File: src/rtl/hba_serial_host_if.sv
`default_nettype none
`timescale 1ns/1ps
// ============================================================================
// Module      : hba_serial_host_if
// Description : Request/response bundle between a requester and the serial
//               host (one register read/write per transaction).
// Revision    : 1.0 - initial release
// ============================================================================
interface hba_serial_host_if;
  logic       cmd_valid;
  logic       cmd_ready;
  logic       cmd_rw;
  logic [3:0] cmd_periph;
  logic [7:0] cmd_reg;
  logic [7:0] cmd_wdata;
  logic       rsp_valid;
  logic [7:0] rsp_rdata;
  logic       rsp_error;
  logic       busy;

  // Requester side
  modport master (
    output cmd_valid, cmd_rw, cmd_periph, cmd_reg, cmd_wdata,
    input  cmd_ready, rsp_valid, rsp_rdata, rsp_error, busy
  );

  // Serial host side
  modport slave (
    input  cmd_valid, cmd_rw, cmd_periph, cmd_reg, cmd_wdata,
    output cmd_ready, rsp_valid, rsp_rdata, rsp_error, busy
  );
endinterface
`default_nettype wire

File: src/rtl/hba_serial_host.sv
`default_nettype none
`timescale 1ns/1ps
// ============================================================================
// Module      : hba_serial_host
// Description : Initiator end of the serial_fpga command protocol. Sends one
//               register read/write as 8N1 bytes on txd and, for reads,
//               captures the single reply byte from rxd (with timeout).
// Revision    : 1.0 - initial release
// ============================================================================
module hba_serial_host #(
  parameter int unsigned CLK_FREQUENCY     = 50_000_000,
  parameter int unsigned BAUD              = 115_200,
  parameter int unsigned PERIPH_ADDR_WIDTH = 4,
  parameter int unsigned REG_ADDR_WIDTH    = 8,
  parameter int unsigned DBUS_WIDTH        = 8,
  parameter int unsigned TIMEOUT_BITS      = 100
) (
  input  logic               clk,
  input  logic               reset,
  output logic               txd,
  input  logic               rxd,
  hba_serial_host_if.slave   bus
);

  localparam int unsigned c_cpb   = CLK_FREQUENCY / BAUD;
  localparam int unsigned c_half  = c_cpb / 2;
  localparam int unsigned c_tmo   = TIMEOUT_BITS * c_cpb;
  localparam int unsigned c_cnt_w = $clog2(c_cpb);
  localparam int unsigned c_tmo_w = $clog2(c_tmo);

  localparam logic [c_cnt_w-1:0] c_bit_last  = c_cnt_w'(c_cpb - 1);
  localparam logic [c_cnt_w-1:0] c_half_last = c_cnt_w'(c_half - 1);
  localparam logic [c_tmo_w-1:0] c_tmo_last  = c_tmo_w'(c_tmo - 1);

  // Bit slot 0 is the start bit, 1..8 data (LSB first), 9 the stop bit.
  localparam logic [3:0] c_stop_slot = 4'd9;

  typedef enum logic [2:0] {
    S_IDLE    = 3'd0,
    S_TX      = 3'd1,
    S_RX_WAIT = 3'd2,
    S_RX_DATA = 3'd3,
    S_DONE    = 3'd4
  } state_t;

  state_t                         state_q, state_d;
  logic                           txd_q, txd_d;
  logic                           cmd_ready_q, cmd_ready_d;
  logic                           rsp_valid_q, rsp_valid_d;
  logic [DBUS_WIDTH-1:0]          rsp_rdata_q, rsp_rdata_d;
  logic                           rsp_error_q, rsp_error_d;
  logic [c_cnt_w-1:0]             clk_cnt_q, clk_cnt_d;
  logic [3:0]                     bit_q, bit_d;
  logic [1:0]                     byte_q, byte_d;
  logic [c_tmo_w-1:0]             tmo_q, tmo_d;
  logic [DBUS_WIDTH-1:0]          rx_shift_q, rx_shift_d;
  logic                           rw_q, rw_d;
  logic [PERIPH_ADDR_WIDTH-1:0]   periph_q, periph_d;
  logic [REG_ADDR_WIDTH-1:0]      reg_q, reg_d;
  logic [DBUS_WIDTH-1:0]          wdata_q, wdata_d;
  logic                           rxd_meta_q, rxd_meta_d;
  logic                           rxd_sync_q, rxd_sync_d;
  logic                           rxd_prev_q, rxd_prev_d;

  logic [7:0]                     w_tx_byte;
  logic [1:0]                     w_last_byte;
  logic                           w_fall;

  assign txd           = txd_q;
  assign bus.cmd_ready = cmd_ready_q;
  assign bus.busy      = ~cmd_ready_q;
  assign bus.rsp_valid = rsp_valid_q;
  assign bus.rsp_rdata = rsp_rdata_q;
  assign bus.rsp_error = rsp_error_q;

  // Start-bit edge on the synchronised receive line.
  assign w_fall      = rxd_prev_q & ~rxd_sync_q;
  // Reads stop after the register byte, writes carry a data byte too.
  assign w_last_byte = rw_q ? 2'd1 : 2'd2;

  // Select the frame byte currently being shifted out.
  always_comb begin
    case (byte_q)
      2'd0:    w_tx_byte = {rw_q, 3'b000, periph_q};
      2'd1:    w_tx_byte = reg_q;
      default: w_tx_byte = wdata_q;
    endcase
  end

  // Next-state logic for the transaction FSM, UART shifters and sync chain.
  always_comb begin
    state_d     = state_q;
    txd_d       = txd_q;
    cmd_ready_d = cmd_ready_q;
    rsp_valid_d = 1'b0;
    rsp_rdata_d = rsp_rdata_q;
    rsp_error_d = rsp_error_q;
    clk_cnt_d   = clk_cnt_q;
    bit_d       = bit_q;
    byte_d      = byte_q;
    tmo_d       = tmo_q;
    rx_shift_d  = rx_shift_q;
    rw_d        = rw_q;
    periph_d    = periph_q;
    reg_d       = reg_q;
    wdata_d     = wdata_q;
    rxd_meta_d  = rxd;
    rxd_sync_d  = rxd_meta_q;
    rxd_prev_d  = rxd_sync_q;

    case (state_q)
      S_IDLE: begin
        txd_d       = 1'b1;
        cmd_ready_d = 1'b1;
        if (bus.cmd_valid && cmd_ready_q) begin
          rw_d        = bus.cmd_rw;
          periph_d    = bus.cmd_periph;
          reg_d       = bus.cmd_reg;
          wdata_d     = bus.cmd_wdata;
          cmd_ready_d = 1'b0;
          txd_d       = 1'b0;
          clk_cnt_d   = '0;
          bit_d       = '0;
          byte_d      = '0;
          state_d     = S_TX;
        end
      end

      S_TX: begin
        if (clk_cnt_q == c_bit_last) begin
          clk_cnt_d = '0;
          if (bit_q == c_stop_slot) begin
            if (byte_q == w_last_byte) begin
              txd_d = 1'b1;
              if (rw_q) begin
                tmo_d   = '0;
                state_d = S_RX_WAIT;
              end else begin
                rsp_valid_d = 1'b1;
                rsp_error_d = 1'b0;
                state_d     = S_DONE;
              end
            end else begin
              // Next byte's start bit follows the stop bit with no gap.
              byte_d = byte_q + 2'd1;
              bit_d  = '0;
              txd_d  = 1'b0;
            end
          end else begin
            bit_d = bit_q + 4'd1;
            txd_d = (bit_q == 4'd8) ? 1'b1 : w_tx_byte[bit_q[2:0]];
          end
        end else begin
          clk_cnt_d = clk_cnt_q + 1'b1;
        end
      end

      S_RX_WAIT: begin
        // A start edge takes priority over a timeout on the same clock.
        if (w_fall) begin
          clk_cnt_d = '0;
          bit_d     = '0;
          state_d   = S_RX_DATA;
        end else if (tmo_q == c_tmo_last) begin
          rsp_valid_d = 1'b1;
          rsp_error_d = 1'b1;
          state_d     = S_DONE;
        end else begin
          tmo_d = tmo_q + 1'b1;
        end
      end

      S_RX_DATA: begin
        if (bit_q == 4'd0) begin
          if (clk_cnt_q == c_half_last) begin
            clk_cnt_d = '0;
            if (rxd_sync_q) begin
              // Start bit vanished: a glitch. Resume waiting; timeout keeps its count.
              state_d = S_RX_WAIT;
            end else begin
              bit_d = 4'd1;
            end
          end else begin
            clk_cnt_d = clk_cnt_q + 1'b1;
          end
        end else if (clk_cnt_q == c_bit_last) begin
          clk_cnt_d = '0;
          if (bit_q == c_stop_slot) begin
            rsp_valid_d = 1'b1;
            state_d     = S_DONE;
            if (rxd_sync_q) begin
              rsp_rdata_d = rx_shift_q;
              rsp_error_d = 1'b0;
            end else begin
              rsp_error_d = 1'b1;
            end
          end else begin
            rx_shift_d = {rxd_sync_q, rx_shift_q[DBUS_WIDTH-1:1]};
            bit_d      = bit_q + 4'd1;
          end
        end else begin
          clk_cnt_d = clk_cnt_q + 1'b1;
        end
      end

      S_DONE: begin
        cmd_ready_d = 1'b1;
        state_d     = S_IDLE;
      end

      default: state_d = S_IDLE;
    endcase
  end

  // State register; reset aborts any frame and forces the line idle at once.
  always_ff @(posedge clk or posedge reset) begin
    if (reset) begin
      state_q     <= S_IDLE;
      txd_q       <= 1'b1;
      cmd_ready_q <= 1'b1;
      rsp_valid_q <= 1'b0;
      rsp_rdata_q <= '0;
      rsp_error_q <= 1'b0;
      clk_cnt_q   <= '0;
      bit_q       <= '0;
      byte_q      <= '0;
      tmo_q       <= '0;
      rx_shift_q  <= '0;
      rw_q        <= 1'b0;
      periph_q    <= '0;
      reg_q       <= '0;
      wdata_q     <= '0;
      rxd_meta_q  <= 1'b1;
      rxd_sync_q  <= 1'b1;
      rxd_prev_q  <= 1'b1;
    end else begin
      state_q     <= state_d;
      txd_q       <= txd_d;
      cmd_ready_q <= cmd_ready_d;
      rsp_valid_q <= rsp_valid_d;
      rsp_rdata_q <= rsp_rdata_d;
      rsp_error_q <= rsp_error_d;
      clk_cnt_q   <= clk_cnt_d;
      bit_q       <= bit_d;
      byte_q      <= byte_d;
      tmo_q       <= tmo_d;
      rx_shift_q  <= rx_shift_d;
      rw_q        <= rw_d;
      periph_q    <= periph_d;
      reg_q       <= reg_d;
      wdata_q     <= wdata_d;
      rxd_meta_q  <= rxd_meta_d;
      rxd_sync_q  <= rxd_sync_d;
      rxd_prev_q  <= rxd_prev_d;
    end
  end

endmodule
`default_nettype wire
File: src/flat_wrapper.sv
// flat-port wrapper written by rule: the top's interface ports become plain ports
module hba_serial_host_flat 
#(
  parameter int unsigned CLK_FREQUENCY     = 50_000_000,
  parameter int unsigned BAUD              = 115_200,
  parameter int unsigned PERIPH_ADDR_WIDTH = 4,
  parameter int unsigned REG_ADDR_WIDTH    = 8,
  parameter int unsigned DBUS_WIDTH        = 8,
  parameter int unsigned TIMEOUT_BITS      = 100
)
  (clk, reset, txd, rxd, bus_cmd_valid, bus_cmd_rw, bus_cmd_periph, bus_cmd_reg, bus_cmd_wdata, bus_cmd_ready, bus_rsp_valid, bus_rsp_rdata, bus_rsp_error, bus_busy);
  hba_serial_host_if bus_i ();
  input  logic clk;
  input  logic reset;
  output logic txd;
  input  logic rxd;
  input wire logic [$bits(bus_i.cmd_valid)-1:0] bus_cmd_valid;
  input wire logic [$bits(bus_i.cmd_rw)-1:0] bus_cmd_rw;
  input wire logic [$bits(bus_i.cmd_periph)-1:0] bus_cmd_periph;
  input wire logic [$bits(bus_i.cmd_reg)-1:0] bus_cmd_reg;
  input wire logic [$bits(bus_i.cmd_wdata)-1:0] bus_cmd_wdata;
  output wire logic [$bits(bus_i.cmd_ready)-1:0] bus_cmd_ready;
  output wire logic [$bits(bus_i.rsp_valid)-1:0] bus_rsp_valid;
  output wire logic [$bits(bus_i.rsp_rdata)-1:0] bus_rsp_rdata;
  output wire logic [$bits(bus_i.rsp_error)-1:0] bus_rsp_error;
  output wire logic [$bits(bus_i.busy)-1:0] bus_busy;
  assign bus_i.cmd_valid = bus_cmd_valid;
  assign bus_i.cmd_rw = bus_cmd_rw;
  assign bus_i.cmd_periph = bus_cmd_periph;
  assign bus_i.cmd_reg = bus_cmd_reg;
  assign bus_i.cmd_wdata = bus_cmd_wdata;
  assign bus_cmd_ready = bus_i.cmd_ready;
  assign bus_rsp_valid = bus_i.rsp_valid;
  assign bus_rsp_rdata = bus_i.rsp_rdata;
  assign bus_rsp_error = bus_i.rsp_error;
  assign bus_busy = bus_i.busy;
  hba_serial_host #(.CLK_FREQUENCY(CLK_FREQUENCY), .BAUD(BAUD), .PERIPH_ADDR_WIDTH(PERIPH_ADDR_WIDTH), .REG_ADDR_WIDTH(REG_ADDR_WIDTH), .DBUS_WIDTH(DBUS_WIDTH), .TIMEOUT_BITS(TIMEOUT_BITS)) u_core (.clk(clk), .reset(reset), .txd(txd), .rxd(rxd), .bus(bus_i));
endmodule
File: config.mk
export PLATFORM = ihp-sg13g2
export DESIGN_NAME = hba_serial_host_flat
export DESIGN_NICKNAME = d
export VERILOG_FILES = /design/src/rtl/hba_serial_host_if.sv /design/src/rtl/hba_serial_host.sv /design/src/flat_wrapper.sv
export SDC_FILE = /design/constraint.sdc
export NUM_CORES = 1
export LEC_CHECK = 0
export ABC_AREA = 0
export BUFFER_PORTS_ARGS = -buffer_cell sg13g2_buf_2
export CAP_MARGIN = 10
export CORE_UTILIZATION = 60
export CTS_BUF_LIST = sg13g2_buf_2
export DETAILED_ROUTE_END_ITERATION = 8
export GPL_TIMING_DRIVEN = 0
export PLACE_DENSITY = 0.83
export SLEW_MARGIN = 20
export SYNTH_ARGS = -nofsm -noshare
export SYNTH_HDL_FRONTEND = slang
export SYNTH_SLANG_ARGS = --single-unit
File: constraint.sdc
create_clock -name clk -period 2.6 [get_ports clk]
set_clock_uncertainty 0.05 [all_clocks]
set_input_delay 0.26 -clock clk [delete_from_list [all_inputs] [get_ports clk]]
set_output_delay 0.26 -clock clk [all_outputs]
set_load 0.05 [all_outputs]
==> results.md, run 1 <==
* TritonCTS Buffers at 17
* DRC viols at 0
* Clock buffer depth at 2
* Hold depth at 2
* Max IR drop VDD at 3.55 mV
* Syn Area/Cell at 18.1 um2
* Footprint of the multi-input gates at 0.00324 mm2
* Antenna cells at 0
* Synth unique cells at 31
* Metal2 WL at 6780 um
* Worst-Margin Slew at 0.300 ns
* Relative slew slack at 0.881
* Seq cells post-synth at 78
* Tmin final at 2.02 ns
* Global route overflow at 0
* Final nets at 520
* Share of layout cells above drive strength 1 at 0.133
* Vias in the first global route at 3330
* Setup Viol. Count Final at 0
* Max Cap Viol at 0
* Routed wl Metal3 at 5160 um
* Setup TNS at 0 ns
* Leakage at 293 nW
* Clock root buffer: buf_2
* Post-Syn Instances at 410
* Clock-pin slew on the worst setup and hold paths at 0.06 ns
* Antenna violations before repair at 0
* Post-CTS resize count at 0
* Core area at 0.0122 mm2
* Crit start category: register
* Fmax at 494 MHz
* FF-to-FF path depth at 11
* Tightest Hold Check Type: primary input to register
* Top area cells in the synthesized netlist: dfrbpq_1 (51%), mux2_1 (13%), nor2_1 (3.5%)
* Router iterations before antenna repair at 4
* Routed Antenna Nets at 0
* Utilization after layout at 0.671
* First-pass GRT wire length at 20400 um
* Post-CTS Setup Bufs at 0
* Area Overhead vs Synth at 9.69%
* Largest net degree at the start of global routing at 17
* Placer Congestion at 0.497
* Die Ht at 146 um
* Fillcell total at 585
* Worst Hold Slack at 0.0752 ns
* Hold buffers post-CTS at 1
* Metal4 WL post-DR at 288 um
* Final slew viol count at 0
* Die X at 146 um
* Drt wl/cell at 24.7 um
* Placed insts at 475
* Status: complete, but fails checks
* Crit. End Element: register
* Total global-route track usage at 0.0817
* Routed via count at 3138
* Post-DP HPWL at 9530 um
* Period utilization at 0.778
* Syn Nets at 435
* Mapped Area at 0.00744 mm2
* Post-Layout Cell Count at 495
* Cell taking the most area after synthesis: dfrbpq_1
* Sequential element share of the synthesized area at 0.514
* Top fanout value on the critical path at 8
* Worst Path Arrival at 2.18 ns
* FF/Latch Area at 0.00382 mm2
* Num Clock Sinks at 78
* TritonCTS clock tree: built
* Total Wirelength at 12200 um
* Initial cell density of the core at 0.612
* Final Hold Viols at 0
* Kind of critical path: register to register
* Routed vias/inst at 6.34
* Pwr per Cell Area at 245 mW/mm2
* Main synth FF type: dfrbpq_1
* Worst endpoint required time at 2.76 ns
* Share of the synthesized area in the top cell type at 0.514
* Die area at 0.0214 mm2
* N_taps at 0
* IO Pins at 38
* Port Buffers at 37
* Max-fanout violation count at 1
* Htree depth at 4
* Synth warn at 1
* Worst skew pair latency at 0.32 ns
* DRT iter0 DRCs at 192
* Unrepaired setup endpoints after global routing: false
* Failing checks: fanout limit
* Num rows at 29
[critical path, stage by stage (launching register included)]
cell	delay [ns]
dfrbpq_1	0.18
buf_4	0.07
buf_1	0.14
nor2_1	0.17
nand4_1	0.21
or4_1	0.21
buf_4	0.10
a22oi_1	0.20
buf_8	0.14
buf_1	0.15
nand3_1	0.13
mux2_1	0.15
[registers in the layout, indices dropped and copies added, names as in the netlist, 2 cells and up]
signal                flops
u_core.tmo_q             16
u_core.clk_cnt_q          9
u_core.bus.rsp_rdata      8
u_core.reg_q              8
u_core.rx_shift_q         8
u_core.wdata_q            8
u_core.bit_q              4
u_core.periph_q           4
u_core.state_q            3
u_core.byte_q             2
[through the flow]
step | cell area [um2] | power, mW | setup slack, ns
floorplan | 7440 | 1.63 | 0.728
global placement | 7770 | 1.65 | 0.248
detailed placement | 7980 | 1.65 | 0.617
CTS | 8160 | 2.01 | 0.584
global route | 8160 | 2.06 | 0.415
finish | 8160 | 2.00 | 0.577
[routing by layer]
metal	vias to the layer above	global-route usage	share of wire
Metal1	1650	-	-
Metal2	1430	0.213	0.55
Metal3	56	0.124	0.42
Metal4	2	0	0.024
Metal5	-	0	0.00074
[power breakdown]
part           total, mW  internal [mW]  switching [mW]
clock network      0.378          0.129           0.248
logic             0.0338         0.0135          0.0203
registers           1.59           1.59         0.00118
total               2.00           1.73           0.270
[worst paths after layout]
| kind | from | end | slack, ns |
|---|---|---|---|
| min reg2reg | u_core.rxd_meta_q | u_core.rxd_prev_d | 0.16 |
| min | bus_cmd_rw | u_core.rw_q | 0.08 |
| max reg2reg | u_core.bit_q[2] | u_core.tmo_q[11] | 0.58 |
| min in group asynchronous | reset | u_core.rx_shift_q[1] | 0.43 |
| max | u_core.bit_q[2] | u_core.tmo_q[11] | 0.58 |
| max in group asynchronous | reset | u_core.clk_cnt_q[3] | 1.70 |
[cell type report]
| cell class | instances | area share |
|---|---|---|
| flip-flops and latches | 78 | 0.468 |
| plain buffers | 30 | 0.0338 |
| repair buffers | 66 | 0.0681 |
| multi-input cells | 284 | 0.397 |
| clock buffers | 17 | 0.0189 |
| inverters | 18 | 0.0120 |
| clock inverters | 2 | 0.00133 |
[cells by family after synthesis]
family	after synthesis	synth area share
AOI/OAI and AO/OA	54	0.0776
xor gates and xnor gates	13	0.0254
buffers and inverters	48	0.0503
DFF	78	0.514
muxes	54	0.134
and+or+nand+nor	163	0.199
[placed cells by master (no fill, tap or decap), drive strengths merged, types with 12 or more instances in the layout]
cell type,instances
and2,16
buf,112
dfrbpq,78
inv,20
mux2,53
nand2,28
nand2b,12
nand3,14
nor2,36
o21ai,26
[Yosys cell counts (2+ instances only)]
master	number
mux2_1	53
a22oi_1	5
buf_8	2
nand3b_1	5
nor3_1	10
or2_1	5
buf_2	6
and3_1	6
nand2_1	28
inv_1	18
buf_4	2
nand3_1	14
xnor2_1	9
and2_1	16
or4_1	4
a221oi_1	10
o21ai_1	26
nand4_1	8
dfrbpq_1	78
nor2b_1	9
xor2_1	4
nand2b_1	12
and4_1	5
nor4_1	4
a21oi_1	7
a21o_1	5
buf_1	20
nor2_1	36
Note: power is estimated with default switching activity, not from simulation.
==> inputs of run 2 (changes only) <==
clock period = 2.1 ns   (was 2.6 ns; I/O delays follow)
==> run 2 against run 1 <==
Compared with the run above: the flow still finishes with violations (fanout limit); core utilization rose by 2.8 points; via count up 4.0%; routed wire length rose by 4.2%; total power grew 25%; largest cell class unchanged.
==> results.md, run 2 (synthesis gave the netlist of run 1 again) <==
* Status: complete, but fails checks
* Failing checks: fanout limit
* Final nets at 542
* Metal2 global-route usage at 0.214
* Die Ht at 146 um
* Flop pwr share at 0.787
* Post-DP HPWL at 9530 um
* Top fanout value on the critical path at 8
* Worst endpoint required time at 2.26 ns
* Pwr per Cell Area at 294 mW/mm2
* Area Overhead vs Synth at 14.3%
* TritonCTS clock tree: built
* Total Wirelength at 12700 um
* Share of layout cells above drive strength 1 at 0.130
* Router iterations before antenna repair at 4
* Total design power at 2.50 mW
* Vias in the first global route at 3341
* Clock root buffer: buf_2
* Clock buffer depth at 2
* Initial cell density of the core at 0.612
* Routed Antenna Nets at 0
* NetSw at 0.337 mW
* Metal4 Usage GRT at 0
* Tightest Hold Check Type: primary input to register
* Crit start category: register
* Htree depth at 4
* TritonCTS Buffers at 17
* Num Clock Sinks at 78
* Max-fanout violation count at 1
* Commonest cells after routing, fill and taps aside: dfrbpq_1 (78), buf_2 (60), mux2_1 (53)
* Routed via count at 3262
* Antenna cells at 0
* Tmin final at 1.93 ns
* Total global-route track usage at 0.0819
* Cell internal pwr at 2.16 mW
* Fillcell total at 551
* Worst-Margin Slew at 0.299 ns
* Routed vias/inst at 6.31
* First-pass GRT wire length at 20400 um
* N_taps at 0
* Worst Path Arrival at 2.09 ns
* Drt wl/cell at 24.7 um
* DRC viols at 0
* Leakage at 281 nW
* Placer Congestion at 0.497
* Unrepaired setup endpoints after global routing: false
* Final slew viol count at 0
* Antenna violations before repair at 0
* Die X at 146 um
* Die area at 0.0214 mm2
* Worst skew pair latency at 0.33 ns
* Final Hold Viols at 0
* Post-Layout Cell Count at 517
* Num rows at 29
* Regs by FF count: u_core.tmo_q x16, u_core.clk_cnt_q x9
* Global route overflow at 0
* Setup Viol. Count Final at 0
* Largest net degree at the start of global routing at 17
* Relative slew slack at 0.881
* Core area at 0.0122 mm2
* Fmax at 517 MHz
* Reg with most FFs: u_core.tmo_q
* Kind of critical path: register to register
* IO Pins at 38
* Crit. End Element: register
* Placed insts at 475
* Clock-pin slew on the worst setup and hold paths at 0.06 ns
* Port Buffers at 37
* Clk network pwr share at 0.187
* Layer with the highest usage: Metal2
* Period utilization at 0.920
* Combinational power share at 0.026
* Global Route Metal3 Usage at 0.125
* Sw frac at 0.135
* DRT iter0 DRCs at 194
* Most common cell after layout, fill and taps aside: dfrbpq_1
* Max Cap Viol at 0
* Max FFs per register at 16
* Max IR drop VDD at 3.22 mV
run 2: cell types whose count changed in the layout (fill, tap and decap cells not counted):
| cell | previous run | this run |
|---|---|---|
| nor2_2 | 0 | 1 |
| dlygate4sd3_1 | 1 | 21 |
| buf_1 | 48 | 50 |
| nor2_1 | 36 | 35 |
run 2: critical path, cell delays in order, from the launching register on:
cell and delay, ns:
dfrbpq_1 0.18, buf_4 0.07, buf_1 0.15, nor2_2 0.12, nand4_1 0.19, or4_1 0.21, buf_4 0.10, a22oi_1 0.17
buf_8 0.13, buf_1 0.16, nand3_1 0.13, mux2_1 0.15
run 2: stage by stage:
step	setup TNS [ns]	hold slack [ns]	worst slack [ns]	util	area (um2)
2_1_floorplan	0	0.134	0.278	-	7440
3_3_place_gp	-14.96	0.137	-0.202	0.639	7770
3_5_place_dp	0	0.139	0.117	0.656	7980
4_1_cts	0	0.000811	0.0839	0.674	8190
5_1_grt	0	0.00382	0.0328	0.700	8500
6_report	0	0.0509	0.167	0.700	8500
run 2: routing by layer:
metal	vias to the layer above	routed length, um
Metal1	1697	-
Metal2	1490	7110
Metal3	73	5220
Metal4	2	412
Metal5	-	9
run 2: power by group through the flow:
stage | clock network [mW] | logic, mW | registers (mW)
global route | 0.539 | 0.0707 | 1.96
CTS | 0.481 | 0.0446 | 1.97
global placement | 0 | 0.0337 | 2.01
floorplan | 0 | 0.0151 | 2.01
detailed placement | 0 | 0.0411 | 2.00
finish | 0.467 | 0.0653 | 1.97
run 2: repair_timing:
action,CTS,global route
hold buffers,3,18
gates resized for setup,0,1
endpoints found under the hold margin,3,18
setup endpoints to repair,0,5
setup buffers,0,2
run 2: final timing paths:
path	from	end	slack, ns	cells after the start
max	u_core.bit_q[2]	u_core.tmo_q[11]	0.17	11
min	bus_cmd_wdata[7]	u_core.wdata_q[7]	0.05	2
max reg2reg	u_core.bit_q[2]	u_core.tmo_q[11]	0.17	11
min reg2reg	u_core.rxd_meta_q	u_core.rxd_prev_d	0.16	0
max in group asynchronous	reset	u_core.clk_cnt_q[3]	1.25	5
min in group asynchronous	reset	u_core.rx_shift_q[1]	0.38	4
run 2: final cells by class:
cell class / count / area [um2] / area share
buffer: 30 / 276 / 0.0324
multi-input combinational: 284 / 3250 / 0.382
clock buffer: 17 / 154 / 0.0181
timing repair buffer: 88 / 896 / 0.105
sequential: 78 / 3820 / 0.449
clock inverter: 2 / 10.9 / 0.00128
inverter: 18 / 98.0 / 0.0115
==> inputs of run 3 (changes only) <==
PLACE_DENSITY = 0.93   (was 0.83)
==> run 3 against run 2 <==
Compared with the run above: the run still ends with fanout limit unresolved; core utilization shrank 0.075 points; critical path type unchanged; count of clock-buffer cells in the layout is the same; via count grew 6.1%; routed wire length grew 7.7%; cell area shrank 0.11%; first-iteration DRC count grew 52%.
==> results.md, run 3 (synthesis gave the netlist of run 1 again) <==
* Tightest Hold Check Type: register to register
* Post-DP HPWL at 9760 um
* Tmin final at 1.96 ns
* Crit start category: register
* Pwr per Cell Area at 296 mW/mm2
* DP Area at 0.00797 mm2
* Die X at 146 um
* Die Ht at 146 um
* Total global-route track usage at 0.0822
* Worst skew pair latency at 0.34 ns
* Htree depth at 4
* Flop pwr share at 0.783
* Die area at 0.0214 mm2
* Setup crit start: u_core.clk_cnt_q[0]
* Top fanout value on the critical path at 8
* Sw frac at 0.139
* Max-fanout violation count at 1
* Final Hold Viols at 0
* Max FFs per register at 16
* Post-CTS resize count at 0
* Worst-Margin Slew at 0.292 ns
* Setup Viol. Count Final at 0
* Core area at 0.0122 mm2
* CP max stage delay at 0.25 ns
* IO Pins at 38
* Num Clock Sinks at 78
* Vias in the first global route at 3314
* TritonCTS Buffers at 17
* Placer Congestion at 0.504
* Fillcell total at 525
* Port Buffers at 37
* Max Cap Viol at 0
* Num rows at 29
* Leakage at 288 nW
* First-pass GRT wire length at 20400 um
* Post-CTS Setup Bufs at 0
* Place WS at 0.156 ns
* Setup ws final at 0.142 ns
* NetSw at 0.349 mW
* Max IR drop VDD at 3.48 mV
* Share of layout cells above drive strength 1 at 0.128
* Commonest cells after routing, fill and taps aside: dfrbpq_1 (78), buf_2 (60), mux2_1 (53)
* Routed via count at 3461
* Final slew viol count at 0
* Utilization after layout at 0.699
* Cell Chain, Critical Path: nor2b_1 > nand4_1 > or4_1 > buf_4 > a22oi_1 > buf_8 > buf_1 > nand3_1 > mux2_1
* Hold_sp: u_core.rxd_meta_q
* Total Wirelength at 13700 um
* Drt wl/cell at 26.6 um
* Clk network pwr share at 0.190
* Initial cell density of the core at 0.612
* Most common cell after layout, fill and taps aside: dfrbpq_1
* Worst Path Arrival at 2.11 ns
* Regs by FF count: u_core.tmo_q x16, u_core.clk_cnt_q x9
* Status: complete, but fails checks
* Reg2reg start: u_core.clk_cnt_q[0]
* Unrepaired setup endpoints after global routing: false
* Total design power at 2.51 mW
* Design area at 0.00849 mm2
* Reg with most FFs: u_core.tmo_q
* Clock root buffer: buf_2
* Failing checks: fanout limit
* Routed Antenna Nets at 0
* TritonCTS clock tree: built
* Largest net degree at the start of global routing at 17
* Clock buffer depth at 2
* Clock-pin slew on the worst setup and hold paths at 0.06 ns
* Combinational power share at 0.027
* Router iterations before antenna repair at 4
* Relative slew slack at 0.883
* Routed vias/inst at 6.72
* DRC viols at 0
* Crit. End Element: register
* Area Overhead vs Synth at 14.2%
* Final nets at 540
* Antenna violations before repair at 0
* Global route overflow at 0
* N_taps at 0
* Fmax at 511 MHz
* Cell internal pwr at 2.16 mW
* Period utilization at 0.932
* Antenna cells at 0
* Kind of critical path: register to register
* Slowest-stage cell, CP: dfrbpq_1
* DRT iter0 DRCs at 295
* Worst endpoint required time at 2.25 ns
run 3: path summary, 6_finish.rpt:
kind                            depth (start not counted)                 to  slack (ns)
worst max-delay path                                    9   u_core.tmo_q[11]        0.14
worst min-delay path                                    0  u_core.rxd_prev_d        0.15
worst max register to register                          9   u_core.tmo_q[11]        0.14
worst min register to register                          0  u_core.rxd_prev_d        0.15
max in group asynchronous                               6  u_core.wdata_q[1]        1.02
min in group asynchronous                               4    u_core.bit_q[3]        0.36
run 3: cell type report:
| type | count | area, um2 | area share |
|---|---|---|---|
| flip-flops and latches | 78 | 3820 | 0.450 |
| multi-input cells | 284 | 3240 | 0.382 |
| repair buffers | 86 | 891 | 0.105 |
| plain buffers | 30 | 276 | 0.0325 |
| clock buffers | 17 | 154 | 0.0182 |
| inverters | 18 | 98.0 | 0.0115 |
| clock inverters | 2 | 10.9 | 0.00128 |
run 3: timing repair:
action                                  in CTS  in global routing
hold endpoints to repair                     1                 21
hold buffers                                 1                 21
endpoints found under the setup margin       0                  1
run 3: critical path: cells and delay by family, from the launching register on:
family | cells | cell delay, ns
and+or+nand+nor | 4 | 0.77
buffers and inverters | 3 | 0.40
DFF | 1 | 0.25
AOI/OAI and AO/OA | 1 | 0.20
muxes | 1 | 0.16
run 3: through the flow:
stage / hold slack [ns] / setup TNS, ns / cells
2_1_floorplan: 0.134 / 0 / 410
3_3_place_gp: 0.137 / -13.61 / 447
3_5_place_dp: 0.140 / 0 / 474
4_1_cts: 0.00359 / 0 / 494
5_1_grt: 0.160 / 0 / 515
6_report: 0.154 / 0 / 515
run 3: layer usage:
metal | part of all wire | track usage | wire, um | vias to the layer above
Metal3 | 0.39 | 0.124 | 5370 | 176
Metal1 | - | - | - | 1694
Metal4 | 0.092 | 0.00475 | 1260 | 9
Metal5 | 0.0060 | 0 | 83 | -
Metal2 | 0.51 | 0.211 | 7010 | 1582
run 3: power by group through the flow:
stage / registers [mW] / logic (mW) / clock network [mW]
floorplan: 2.01 / 0.0151 / 0
global placement: 2.01 / 0.0336 / 0
detailed placement: 2.00 / 0.0415 / 0
CTS: 1.97 / 0.0429 / 0.472
global route: 1.96 / 0.0736 / 0.548
finish: 1.97 / 0.0683 / 0.477
